File: src/rtl/lc3_io_pkg.sv
// -----------------------------------------------------------------------------
// lc3_io_pkg
// Shared definitions for the LC-3 memory-mapped I/O devices: register
// addresses, status bit positions and the access decode used by the
// keyboard (and later display) register blocks.
// -----------------------------------------------------------------------------
package lc3_io_pkg;

  localparam logic [15:0] KBSR_ADDR      = 16'hFE00;
  localparam logic [15:0] KBDR_ADDR      = 16'hFE02;
  localparam int          KBSR_READY_BIT = 15;
  localparam int          KBSR_IE_BIT    = 14;

  // Which device register (if any) the current bus cycle targets.
  typedef enum logic [1:0] {
    ACC_NONE = 2'd0,
    ACC_KBSR = 2'd1,
    ACC_KBDR = 2'd2
  } kbd_acc_e;

  function automatic kbd_acc_e kbd_decode(input logic        mio_en,
                                          input logic [15:0] addr);
    kbd_acc_e acc;
    acc = ACC_NONE;
    if (mio_en) begin
      if (addr == KBSR_ADDR)      acc = ACC_KBSR;
      else if (addr == KBDR_ADDR) acc = ACC_KBDR;
    end
    return acc;
  endfunction

endpackage

File: src/rtl/kbd_fifo.sv
// -----------------------------------------------------------------------------
// kbd_fifo
// DEPTH x 8 synchronous FIFO buffering keyboard characters.
//   clk     in   system clock
//   reset   in   synchronous active-high reset (empties the FIFO)
//   push_i  in   write wdata_i at tail (ignored when full)
//   wdata_i in   character to store
//   pop_i   in   advance head (ignored when empty)
//   head_o  out  character at head (valid when !empty_o)
//   full_o  out  DEPTH entries held
//   empty_o out  no entries held
//   count_o out  number of entries held
// -----------------------------------------------------------------------------
module kbd_fifo #(
  parameter int DEPTH = 4
) (
  input  logic                       clk,
  input  logic                       reset,
  input  logic                       push_i,
  input  logic [7:0]                 wdata_i,
  input  logic                       pop_i,
  output logic [7:0]                 head_o,
  output logic                       full_o,
  output logic                       empty_o,
  output logic [$clog2(DEPTH):0]     count_o
);

  localparam int AW = $clog2(DEPTH);

  logic [7:0]    mem_q [DEPTH];
  logic [AW-1:0] wr_ptr_q, rd_ptr_q;
  logic [AW:0]   count_q;
  logic          do_push, do_pop;

  assign full_o  = (count_q == (AW+1)'(DEPTH));
  assign empty_o = (count_q == '0);
  assign count_o = count_q;
  assign head_o  = mem_q[rd_ptr_q];

  assign do_push = push_i && !full_o;
  assign do_pop  = pop_i  && !empty_o;

  // NOTE: storage is deliberately not reset; the pointers and count define
  // which entries are meaningful, so clearing the array would only cost logic.
  always_ff @(posedge clk) begin
    if (do_push) mem_q[wr_ptr_q] <= wdata_i;
  end

  // Pointers wrap naturally because DEPTH is a power of two.
  // NOTE: sequential state uses non-blocking assignments so every register
  // samples pre-edge values regardless of statement order.
  always_ff @(posedge clk) begin
    if (reset) begin
      wr_ptr_q <= '0;
      rd_ptr_q <= '0;
      count_q  <= '0;
    end else begin
      if (do_push) wr_ptr_q <= wr_ptr_q + 1'b1;
      if (do_pop)  rd_ptr_q <= rd_ptr_q + 1'b1;
      case ({do_push, do_pop})
        2'b10:   count_q <= count_q + 1'b1;
        2'b01:   count_q <= count_q - 1'b1;
        default: count_q <= count_q;
      endcase
    end
  end

endmodule

File: src/rtl/lc3_kbd_in.sv
// -----------------------------------------------------------------------------
// lc3_kbd_in
// LC-3 memory-mapped keyboard input device. Characters arrive on a
// valid/ready stream, are buffered in kbd_fifo, and are read by the CPU
// through KBSR (status/interrupt enable) and KBDR (data).
//   clk       in   system clock
//   reset     in   synchronous active-high reset
//   key_data  in   ASCII character from host
//   key_valid in   key_data valid
//   key_ready out  device accepts a character this cycle
//   mio_en    in   memory/IO access strobe
//   r_w       in   1 = write, 0 = read
//   addr      in   access address
//   data_in   in   CPU write data
//   data_out  out  registered read data, held between accesses
//   hit       out  previous cycle's access targeted KBSR or KBDR
//   intr_req  out  character pending and interrupts enabled
//   overrun   out  sticky: a KBDR read found the FIFO empty
// -----------------------------------------------------------------------------
module lc3_kbd_in
  import lc3_io_pkg::*;
#(
  parameter int DEPTH = 4
) (
  input  logic        clk,
  input  logic        reset,
  input  logic [7:0]  key_data,
  input  logic        key_valid,
  output logic        key_ready,
  input  logic        mio_en,
  input  logic        r_w,
  input  logic [15:0] addr,
  input  logic [15:0] data_in,
  output logic [15:0] data_out,
  output logic        hit,
  output logic        intr_req,
  output logic        overrun
);

  logic [15:0] data_out_q, data_out_d;
  logic        hit_q, hit_d;
  logic        ie_q, ie_d;
  logic        overrun_q, overrun_d;
  logic [7:0]  last_char_q, last_char_d;

  logic        fifo_full, fifo_empty, fifo_pop, fifo_push;
  logic [7:0]  fifo_head;
  logic [$clog2(DEPTH):0] unused_count;
  logic        unused_wdata;
  kbd_acc_e    acc;
  logic [15:0] status;

  assign key_ready = !fifo_full && !reset;
  assign fifo_push = key_valid && key_ready;

  kbd_fifo #(.DEPTH(DEPTH)) u_fifo (
    .clk     (clk),
    .reset   (reset),
    .push_i  (fifo_push),
    .wdata_i (key_data),
    .pop_i   (fifo_pop),
    .head_o  (fifo_head),
    .full_o  (fifo_full),
    .empty_o (fifo_empty),
    .count_o (unused_count)
  );

  // Only the IE and overrun-clear bits of a KBSR write carry meaning.
  assign unused_wdata = ^{data_in[15], data_in[13:1]};

  always_comb begin
    status                 = '0;
    status[KBSR_READY_BIT] = !fifo_empty;
    status[KBSR_IE_BIT]    = ie_q;
  end

  // NOTE: every combinational output gets a default first, so no path
  // through the case leaves a signal unassigned and no latch is inferred.
  always_comb begin
    acc         = kbd_decode(mio_en, addr);
    data_out_d  = data_out_q;
    hit_d       = (acc != ACC_NONE);
    ie_d        = ie_q;
    overrun_d   = overrun_q;
    last_char_d = last_char_q;
    fifo_pop    = 1'b0;
    case (acc)
      ACC_KBSR: begin
        if (r_w) begin
          ie_d = data_in[KBSR_IE_BIT];
          if (data_in[0]) overrun_d = 1'b0;
        end else begin
          data_out_d = status;
        end
      end
      ACC_KBDR: begin
        // Writes to KBDR are ignored apart from asserting hit.
        if (!r_w) begin
          // Emptiness is judged before the edge: a character pushed in this
          // same cycle is not returned and the read counts as an overrun.
          if (!fifo_empty) begin
            data_out_d  = {8'h00, fifo_head};
            last_char_d = fifo_head;
            fifo_pop    = 1'b1;
          end else begin
            data_out_d = {8'h00, last_char_q};
            overrun_d  = 1'b1;
          end
        end
      end
      default: ;
    endcase
  end

  always_ff @(posedge clk) begin
    if (reset) begin
      data_out_q  <= '0;
      hit_q       <= 1'b0;
      ie_q        <= 1'b0;
      overrun_q   <= 1'b0;
      last_char_q <= 8'h00;
    end else begin
      data_out_q  <= data_out_d;
      hit_q       <= hit_d;
      ie_q        <= ie_d;
      overrun_q   <= overrun_d;
      last_char_q <= last_char_d;
    end
  end

  assign data_out = data_out_q;
  assign hit      = hit_q;
  assign overrun  = overrun_q;
  assign intr_req = ie_q && !fifo_empty;

endmodule
File: config.mk
export PLATFORM = asap7
export DESIGN_NAME = lc3_kbd_in
export DESIGN_NICKNAME = d
export VERILOG_FILES = /design/src/rtl/lc3_io_pkg.sv /design/src/rtl/kbd_fifo.sv /design/src/rtl/lc3_kbd_in.sv
export SDC_FILE = /design/constraint.sdc
export NUM_CORES = 1
export LEC_CHECK = 0
export BUFFER_PORTS_ARGS = -buffer_cell BUFx2_ASAP7_75t_R
export CAP_MARGIN = 0
export CORE_MARGIN = 1
export CORE_UTILIZATION = 56
export CORNER = TC
export DETAILED_ROUTE_END_ITERATION = 16
export PLACE_DENSITY_LB_ADDON = 0.3
export SETUP_SLACK_MARGIN = 20.0
export SKIP_LAST_GASP = 1
export SLEW_MARGIN = 25
export SYNTH_ARGS = -nofsm -noshare
export SYNTH_HDL_FRONTEND = slang
export SYNTH_SLANG_ARGS = --single-unit
File: constraint.sdc
# times in ps, capacitances in fF
create_clock -name clk -period 400 [get_ports clk]
set_input_delay 20 -clock clk [delete_from_list [all_inputs] [get_ports clk]]
set_output_delay 20 -clock clk [all_outputs]
set_load 10 [all_outputs]
==> run_results.csv, run 1 <==
group,metric,value,unit
clock_network,clock_latency,63,ps
finish,final_cell_mix,"BUFx2 (80), DFFHQNx1 (62), AO21x1 (52), INVx1 (47), NAND2x1 (35)",
synth,synth_top_area_share,40.4,%
floorplanning,dieWidth,10.9,microns
timing,timing.hold.ws,5.58,ps
timing,rsz0062_at_grt,"no",
routing,drt_iter0_markers,127,
floorplanning,floorplan.die.height,10.9,microns
floorplanning,die_area,120,sq um
clock_network,cts_setup_buffers,0,
synth,ys_seq_elements,62,
routing,drt_pass1_iterations,3,
hold_path,hold_class,"input pin to flip-flop",
finish,final_common_cell,"BUFx2",
synth,synth_area_leader_cell,"DFFHQNx1",
finish,n_fill_cell,419,
routing,wire_per_inst,1.51,microns
hold_path,hp-start,"key_data[6]",
clock_network,clock-sinks,62,
timing,max_freq,2910,MHz
routing,num_vias,3181,
clock_network,clockBufferDepth,2,
worst_setup_path,slowest_delay,91,ps
grt,grtUsageTotal,8.07,%
synth,synth.distinct_cells,29,
worst_setup_path,rr_startpoint,"u_fifo.count_o[0]$_SDFFE_PP0P_",
synth,yosys_warnings,1,
worst_setup_path,r2r_cells,6,
timing,fin_crit,344,ps
floorplanning,rows,32,
grt,grt_max_degree,33,
finish,drive_above_1_share,31.2,%
synth,syn-cell-area,44.7,sq um
clock_network,cts-root-buf,"BUFx2",
clock_network,htree_levels,3,
timing,period_share,86.0,%
grt,gr-total-overflow,0,
synth,synth_area_leaders,"DFFHQNx1 (40%), AO21x1 (10%), NAND2x1 (6.8%)",
synth,avgSynthCellArea,0.123,sq um
timing,final-setup-viol-count,0,
worst_setup_path,critPathLaunchType,"flip-flop",
pwr,p_per_area,9220,nW/um^2
hold_path,hold_depth,4,
clock_network,cts_buffers,9,
synth,postSynthCellCount,363,
timing,hold_viol,0,
finish,final_util,66.5,%
timing,slew_viol_final,0,
worst_setup_path,path_class,"flip-flop to output pin",
worst_setup_path,startpoint,"u_fifo.count_o[0]$_SDFFE_PP0P_",
placement,port_buffers,44,
pwr,peakVddDrop,2.70,mV
worst_setup_path,reg2reg_slack,69,ps
timing,slew_headroom,49.6,%
routing,remaining_drc_errors,0,
placement,place_inst,452,
placement,dp_hpwl,518,microns
clock_network,clkTransAtPathRegs,33,ps
finish,antenna_cells,0,
finish,areaGrowthSynthToFinish,14.4,%
worst_setup_path,crit_chain,"BUFx3 -> AND3x1 -> NOR2x1 -> BUFx2",
worst_setup_path,cp-end-kind,"output pin",
timing,skew,6.15,ps
finish,finalNonFillerCells,493,
worst_setup_path,slowest_stage,"AND3x1",
timing,worstMarginPinSlew,161,ps
floorplanning,initial_core_util,58.1,%
placement,gp_congestion,0.518,
grt,grt_pass1_wl,1.29,mm
clock_network,cts_hold_buf,24,
clock_network,post_cts_resized,0,
floorplanning,core-area,77.0,sq um
clock_network,cts_tree,"built",
worst_setup_path,critPathMaxFanout,19,
finish,nets,469,
worst_setup_path,r2r-end,"u_fifo.mem_q[1][2]$_DFFE_PP_",
routing,ant_nets,0,
timing,finalSetupTns,0,ps
pwr,p_leak,0.0445,uW
hold_path,holdPathEnd,"u_fifo.mem_q[3][6]$_DFFE_PP_",
grt,grt_pass1_vias,3025,
floorplanning,io_pins,65,
synth,yosysSeqAreaShare,40.4,%
routing,avgViaCountPerCell,6.45,
worst_setup_path,arrival,324,ps
status,status,"complete, no violations",
routing,routed_wl,745,microns
job,drv_cap,0,
worst_setup_path,cp.required,380,ps
[sequential cells by signal, indices dropped and copies added, names as in the netlist, named ones only]
name	cells
ie_q	1
u_fifo.rd_ptr_q	2
overrun	1
hit	1
u_fifo.wr_ptr_q	2
last_char_q	8
u_fifo.count_o	3
data_out	10
u_fifo.mem_q	32
[cells by family after synthesis]
family	Yosys count	synth area share [%]
buffers and inverters	78	10.7
other	1	0.0978
XOR/XNOR	4	1.43
AND/OR/NAND/NOR	124	26.3
AO/OA/AOI/OAI	94	21.1
flip-flops	62	40.4
[power breakdown]
| part | internal (uW) | leakage (uW) | switching (uW) |
|---|---|---|---|
| clock | 54.6 | 0.00165 | 66.1 |
| combinational | 54.1 | 0.0290 | 47.5 |
| sequential | 229 | 0.0138 | 21.1 |
| total | 338 | 0.0445 | 135 |
[layout make-up]
| class | instances | area [sq um] | area share (%) |
|---|---|---|---|
| clock buffer | 14 | 1.33 | 2.59 |
| clock inverter | 2 | 0.146 | 0.285 |
| inverter | 47 | 2.06 | 4.01 |
| multi-input combinational | 222 | 21.8 | 42.6 |
| sequential | 62 | 18.1 | 35.3 |
| tap | 64 | 1.87 | 3.64 |
| tie | 6 | 0.262 | 0.513 |
| timing repair buffer | 76 | 5.64 | 11.0 |
[critical path: cells and delay by family, from the launching register on]
| kind | cells | cell delay [ps] |
|---|---|---|
| buffers and inverters | 2 | 76 |
| flip-flops | 1 | 64 |
| AND/OR/NAND/NOR | 2 | 117 |
[per-layer routing]
layer  global-route usage (%)  wire length, microns
M4                       2.19                    58
M7                          0                     0
M5                       4.07                    43
M6                          0                     0
M2                       18.7                   303
M3                       14.7                   339
[metrics by stage]
step	power [uW]	worst slack [ps]	cell area, sq um
after floorplan	343	104	45.0
after detailed placement	355	79.1	47.9
after global placement	354	82.6	47.9
after global routing	487	37.7	51.2
after CTS	472	54.9	51.1
final	472	56.0	51.2
[worst max-delay path by stage]
| stage | slack (ps) | end | depth (start not counted) |
|---|---|---|---|
| floorplan | 104 | u_fifo.count_o[1]$_SDFFE_PP0P_ | 8 |
| global placement | 83 | last_char_q[5]$_SDFFE_PP0P_ | 6 |
| detailed placement | 79 | last_char_q[5]$_SDFFE_PP0P_ | 6 |
| CTS | 55 | intr_req | 4 |
| global route | 38 | intr_req | 4 |
| finish | 56 | intr_req | 4 |
[cell usage after synthesis]
library cell / number
AOI22x1: 1
OR5x1: 5
OR4x1: 10
OA211x2: 18
BUFx2: 22
NOR3x1: 2
AND3x1: 15
AO21x1: 52
BUFx6f: 3
NOR2x1: 28
XOR2x2: 1
AND2x2: 6
AOI21x1: 2
INVx1: 47
NAND2x1: 35
AND4x1: 11
NAND3x1: 1
AO31x2: 1
DFFHQNx1: 62
AND5x2: 1
XNOR2x2: 3
OR2x2: 1
OR3x1: 8
TIELOx1: 1
BUFx12f: 1
AND5x1: 1
OAI21x1: 9
BUFx3: 5
OA21x2: 11
Power figures use the tool's default switching activity.
==> run 2, diff against run 1 <==
CELL_PAD_IN_SITES_DETAIL_PLACEMENT = 0   (was not set)
CELL_PAD_IN_SITES_GLOBAL_PLACEMENT = 1   (was not set)
CORE_UTILIZATION = 44   (was 56)
SYNTH_HIERARCHICAL = 1   (was not set)
SYNTH_MINIMUM_KEEP_SIZE = 0   (was not set)
==> run 2 against run 1 <==
  * Combinational power down 13%
  * Largest cell class unchanged
  * Critical path type is now flip-flop to flip-flop
  * Count of clock-buffer cells in the layout down 3
  * Worst setup slack improved by 28 ps
  * Core utilization is 15 points lower
  * Sequential cell count did not move
  * Sequential share of layout area decreased by 0.34 points
  * Largest power group unchanged
==> run_results.csv, run 2 <==
group,metric,value,unit
floorplanning,rows,37,
clock_network,clock-sinks,62,
clock_network,cts_setup_buffers,0,
job,drv_cap,0,
finish,areaGrowthSynthToFinish,15.0,%
clock_network,cts_buffers,9,
clock_network,cts_hold_buf,27,
clock_network,clock_latency,64,ps
timing,fin_crit,316,ps
worst_setup_path,r2r_cells,4,
synth,yosys_warnings,33,
status,status,"complete, no violations",
routing,drt_pass1_iterations,4,
worst_setup_path,path_class,"flip-flop to flip-flop",
clock_network,cts-root-buf,"BUFx2",
hold_path,holdPathEnd,"u_fifo/mem_q[1][6]$_DFFE_PP_",
worst_setup_path,cp_top_family,"simple AND/OR/NAND/NOR gates",
worst_setup_path,critPathLaunchType,"flip-flop",
worst_setup_path,r2r-end,"last_char_q[3]$_SDFFE_PP0P_",
synth,syn-cell-area,45.0,sq um
floorplanning,floorplan.die.height,12.1,microns
timing,skew,6.06,ps
pwr,peakVddDrop,3.19,mV
routing,remaining_drc_errors,0,
clock_network,htree_levels,3,
grt,gr-total-overflow,0,
hold_path,hold_depth,4,
finish,largest_register_ffs,32,
clock_network,post_cts_resized,0,
routing,routed_wl,761,microns
timing,hold_viol,0,
timing,slew_viol_final,0,
worst_setup_path,slowest_stage,"OR5x1",
floorplanning,core-area,100,sq um
finish,antenna_cells,0,
pwr,clock_power_share,30.1,%
worst_setup_path,critPathBufInv,0,
worst_setup_path,reg2reg_slack,84,ps
worst_setup_path,arrival,365,ps
worst_setup_path,cp-end-kind,"flip-flop",
clock_network,clockBufferDepth,2,
finish,final_common_cell,"BUFx2",
routing,ant_nets,0,
pwr,internal-power,333,uW
floorplanning,io_pins,65,
clock_network,cts_tree,"built",
worst_setup_path,critPathMaxFanout,16,
finish,drive_above_1_share,33.9,%
routing,num_vias,3073,
synth,avgSynthCellArea,0.124,sq um
clock_network,clkTransAtPathRegs,36,ps
timing,period_share,79.0,%
placement,gp_congestion,0.499,
routing,wire_per_inst,1.50,microns
grt,grt_pass1_vias,2942,
grt,grt_pass1_wl,1.28,mm
placement,port_buffers,44,
pwr,total_power,463,uW
timing,finalSetupTns,0,ps
floorplanning,die_area,147,sq um
finish,final_cell_mix,"BUFx2 (81), INVx1 (65), DFFHQNx1 (62), NOR2x1 (33), AO21x1 (30)",
floorplanning,dieWidth,12.1,microns
pwr,p_switching,130,uW
placement,dp_hpwl,532,microns
placement,place_area,47.9,sq um
finish,top_register,"u_fifo/mem_q",
routing,avgViaCountPerCell,6.06,
timing,final-setup-viol-count,0,
pwr,p_leak,0.0445,uW
hold_path,hold_class,"input pin to flip-flop",
worst_setup_path,slowest_delay,104,ps
timing,slew_headroom,58.4,%
hold_path,hp-start,"key_data[6]",
pwr,power_frac_comb,19.2,%
finish,nets,473,
worst_setup_path,cp.required,449,ps
timing,rsz0062_at_grt,"no",
pwr,pwr-share-seq,50.7,%
finish,fin_area,51.7,sq um
pwr,switching_share,28.0,%
synth,postSynthCellCount,362,
timing,worstMarginPinSlew,133,ps
grt,grt_max_degree,33,
floorplanning,initial_core_util,44.8,%
routing,drt_iter0_markers,120,
worst_setup_path,rr_startpoint,"u_fifo/count_o[0]$_SDFFE_PP0P_",
timing,max_freq,3170,MHz
pwr,p_per_area,8950,nW/um^2
worst_setup_path,crit_chain,"AND3x1 -> OR5x1 -> NAND2x1 -> OA211x2",
grt,grtUsageTotal,6.61,%
[run 2: power groups by stage]
stage	clock (uW)	sequential (uW)	combinational [uW]
5_1_grt	148	236	93.9
2_1_floorplan	0	241	76.4
4_1_cts	141	234	88.8
3_3_place_gp	0	243	83.4
3_5_place_dp	0	243	84.0
6_report	139	234	88.9
[run 2: worst min-delay path, cell delays in order]
cell	delay, ps
BUFx2	15
BUFx2	20
AND3x1	16
AO21x1	17
[run 2: through the flow]
step                worst slack, ps  hold slack, ps  utilization (%)  std cells
global route                   69.4           0.176             51.5        507
floorplan                      74.3            14.7                -        367
finish                         84.0            5.82             51.5        507
global placement               56.9            39.4             47.7        463
CTS                            82.9            1.92             51.5        506
detailed placement             56.0            39.4             47.7        463
[run 2: cell type report]
class	instances	area (sq um)
Fill cell	558	48.6
Multi-Input combinational cell	209	21.1
Sequential cell	62	18.1
Timing Repair Buffer	74	5.42
Inverter	66	2.92
Tap cell	74	2.16
Clock buffer	11	1.30
Clock inverter	5	0.452
Tie cell	6	0.262
[run 2: worst max path at each step]
stage               depth (start not counted)                               to  slack (ps)                           start
finish                                      4      last_char_q[3]$_SDFFE_PP0P_          84  u_fifo/count_o[0]$_SDFFE_PP0P_
global route                                4      last_char_q[7]$_SDFFE_PP0P_          69  u_fifo/count_o[0]$_SDFFE_PP0P_
CTS                                         4      last_char_q[3]$_SDFFE_PP0P_          83  u_fifo/count_o[0]$_SDFFE_PP0P_
detailed placement                          9  u_fifo/rd_ptr_q[1]$_SDFFE_PP0P_          56                         addr[7]
global placement                            9                        flip-flop          57                         addr[7]
floorplan                                   9     u_fifo/mem_q[3][5]$_DFFE_PP_          74  u_fifo/count_o[0]$_SDFFE_PP0P_
[run 2: per-layer routing]
metal / GRT usage, % / vias up / wire, microns
M4: 2.11 / 34 / 57
M5: 2.57 / 0 / 29
M3: 11.7 / 131 / 324
M7: 0 / - / 0
M6: 0 / 0 / 0
M1: - / 1320 / -
M2: 16.2 / 1588 / 349
==> run 3, diff against run 2 <==
CORE_UTILIZATION = 39   (was 44)
clock period = 255 ps   (was 400 ps; I/O delays follow)
==> run 3 against run 2 <==
  * Clock skew down 2.6 ps
  * Maximum frequency up 24%
  * Worst hold slack worse by 0.35 ps
  * Design area up 6.5%
  * Die area up 11%
  * Wire length up 8.1%
  * First-iteration DRC count down 23%
  * Critical path type unchanged
  * Worst setup slack worse by 84 ps
==> run_results.csv, run 3 (synthesis results as in run 2) <==
group,metric,value,unit
status,status,"complete, no violations",
timing,slew_headroom,79.3,%
pwr,peakVddDrop,3.65,mV
finish,final_util,48.9,%
hold_path,hold_depth,4,
timing,skew,3.50,ps
hold_path,hold_class,"input pin to flip-flop",
worst_setup_path,crit_chain,"NAND2x2 -> NOR2x2 -> NOR2x2 -> AND2x4 -> OA211x2 -> BUFx12f -> NAND2x2 -> OA21x2",
finish,drive_above_1_share,40.1,%
floorplanning,io_pins,65,
grt,grt_pass1_wl,1.36,mm
finish,finalNonFillerCells,534,
clock_network,clockBufferDepth,2,
pwr,p_per_area,12800,nW/um^2
worst_setup_path,worstSetupPathDepth,8,
grt,grt_pass1_vias,3066,
grt,grtUsageTotal,6.43,%
timing,max_freq,3930,MHz
worst_setup_path,r2r-end,"u_fifo/mem_q[3][5]$_DFFE_PP_",
hold_path,holdPathEnd,"u_fifo/mem_q[1][2]$_DFFE_PP_",
routing,avgViaCountPerCell,6.06,
floorplanning,core-area,113,sq um
grt,use_m2,15.6,%
clock_network,clkTransAtPathRegs,20,ps
timing,final-setup-viol-count,0,
worst_setup_path,cp-end-kind,"flip-flop",
routing,ant_nets,0,
floorplanning,rows,39,
placement,place_area,50.6,sq um
finish,antenna_cells,0,
clock_network,htree_levels,3,
hold_path,hp-start,"key_data[2]",
grt,top_usage_layer,"M2",
clock_network,cts_tree,"built",
routing,drt_pass1_iterations,4,
timing,period_share,99.8,%
placement,port_buffers,44,
finish,final_common_cell,"BUFx2",
worst_setup_path,slowest_delay,70,ps
timing,fin_crit,255,ps
worst_setup_path,cp_top_family,"simple AND/OR/NAND/NOR gates",
worst_setup_path,arrival,304,ps
routing,remaining_drc_errors,0,
routing,num_vias,3237,
floorplanning,floorplan.die.height,12.7,microns
grt,m3_usage,11.6,%
timing,timing.hold.ws,5.47,ps
routing,wire_per_inst,1.54,microns
routing,routed_wl,823,microns
finish,areaGrowthSynthToFinish,22.5,%
timing,hold_viol,0,
grt,gr-total-overflow,0,
finish,n_fill_cell,609,
worst_setup_path,reg2reg_slack,0.4,ps
clock_network,cts-root-buf,"BUFx4",
worst_setup_path,path_class,"flip-flop to flip-flop",
job,drv_cap,0,
finish,final_cell_mix,"BUFx2 (71), INVx1 (63), DFFHQNx1 (61), AO21x1 (30), NOR2x1 (27)",
routing,drt_iter0_markers,92,
worst_setup_path,r2r_cells,8,
pwr,p_leak,0.0512,uW
finish,nets,498,
grt,grt_max_degree,33,
floorplanning,dieWidth,12.7,microns
finish,largest_register_ffs,32,
worst_setup_path,critPathBufInv,1,
placement,dp_hpwl,576,microns
finish,fin_area,55.1,sq um
pwr,total_power,702,uW
worst_setup_path,cp.required,304,ps
timing,worstMarginPinSlew,66.3,ps
grt,use_m4,1.73,%
worst_setup_path,slowest_stage,"DFFHQNx1",
floorplanning,initial_core_util,39.9,%
clock_network,clock_latency,60,ps
placement,place_inst,488,
worst_setup_path,critPathLaunchType,"flip-flop",
timing,rsz0062_at_grt,"yes",
worst_setup_path,rr_startpoint,"u_fifo/count_o[1]$_SDFFE_PP0P_",
placement,gp_congestion,0.504,
timing,slew_viol_final,0,
clock_network,cts_buffers,9,
finish,top_register,"u_fifo/mem_q",
clock_network,clock-sinks,62,
worst_setup_path,critPathMaxFanout,17,
floorplanning,die_area,162,sq um
run 3: report_power, final:
group	internal, uW	switching [uW]
combinational	84.5	66.9
clock	86.7	95.8
sequential	345	23.2
total	516	186
run 3: how the worst max path moves through the flow:
stage | from | to | slack (ps)
2_1_floorplan | u_fifo/count_o[1]$_SDFFE_PP0P_ | u_fifo/wr_ptr_q[1]$_SDFFE_PP0P_ | -44
3_3_place_gp | addr[7] | flip-flop | -29
3_5_place_dp | addr[7] | u_fifo/rd_ptr_q[1]$_SDFFE_PP0P_ | -31
4_1_cts | u_fifo/count_o[1]$_SDFFE_PP0P_ | u_fifo/mem_q[2][1]$_DFFE_PP_ | -0.4
5_1_grt | u_fifo/count_o[1]$_SDFFE_PP0P_ | u_fifo/mem_q[2][3]$_DFFE_PP_ | -7
6_report | u_fifo/count_o[1]$_SDFFE_PP0P_ | u_fifo/mem_q[3][5]$_DFFE_PP_ | 0.4
run 3: repair_timing:
| action | 4_1_cts | 5_1_grt |
|---|---|---|
| endpoints found under the hold margin | 36 | 0 |
| gates cloned | 3 | 0 |
| hold buffers | 26 | 0 |
| setup buffers | 2 | 1 |
| pin swaps | 14 | 8 |
| endpoints found under the setup margin | 57 | 59 |
| gates resized for setup | 10 | 3 |
run 3: worst min-delay path: cells and delay by family:
family	cells	cell delay [ps]
AO/OA/AOI/OAI	1	17
buffers and inverters	2	35
AND/OR/NAND/NOR	1	16
run 3: metal layers:
layer,wire length [microns],vias to the layer above
M7,0,-
M6,0,0
M5,31,0
M4,46,39
M3,370,140
M2,374,1683
M1,-,1375
run 3: metrics by stage:
stage               TNS [ps]  setup WS [ps]
finish                     0          0.390
CTS                    -1.02         -0.389
global route            -119          -7.10
floorplan              -1312          -44.2
global placement        -349          -28.8
detailed placement      -318          -31.0
run 3: layout make-up:
cell class	count	area [sq um]	area share (%)
clock buffer	13	1.30	2.36
tap	78	2.27	4.13
clock inverter	1	0.0729	0.132
timing repair buffer	96	8.00	14.5
tie	6	0.262	0.476
sequential	62	18.1	32.8
multi-input combinational	212	22.1	40.2
inverter	66	2.95	5.35
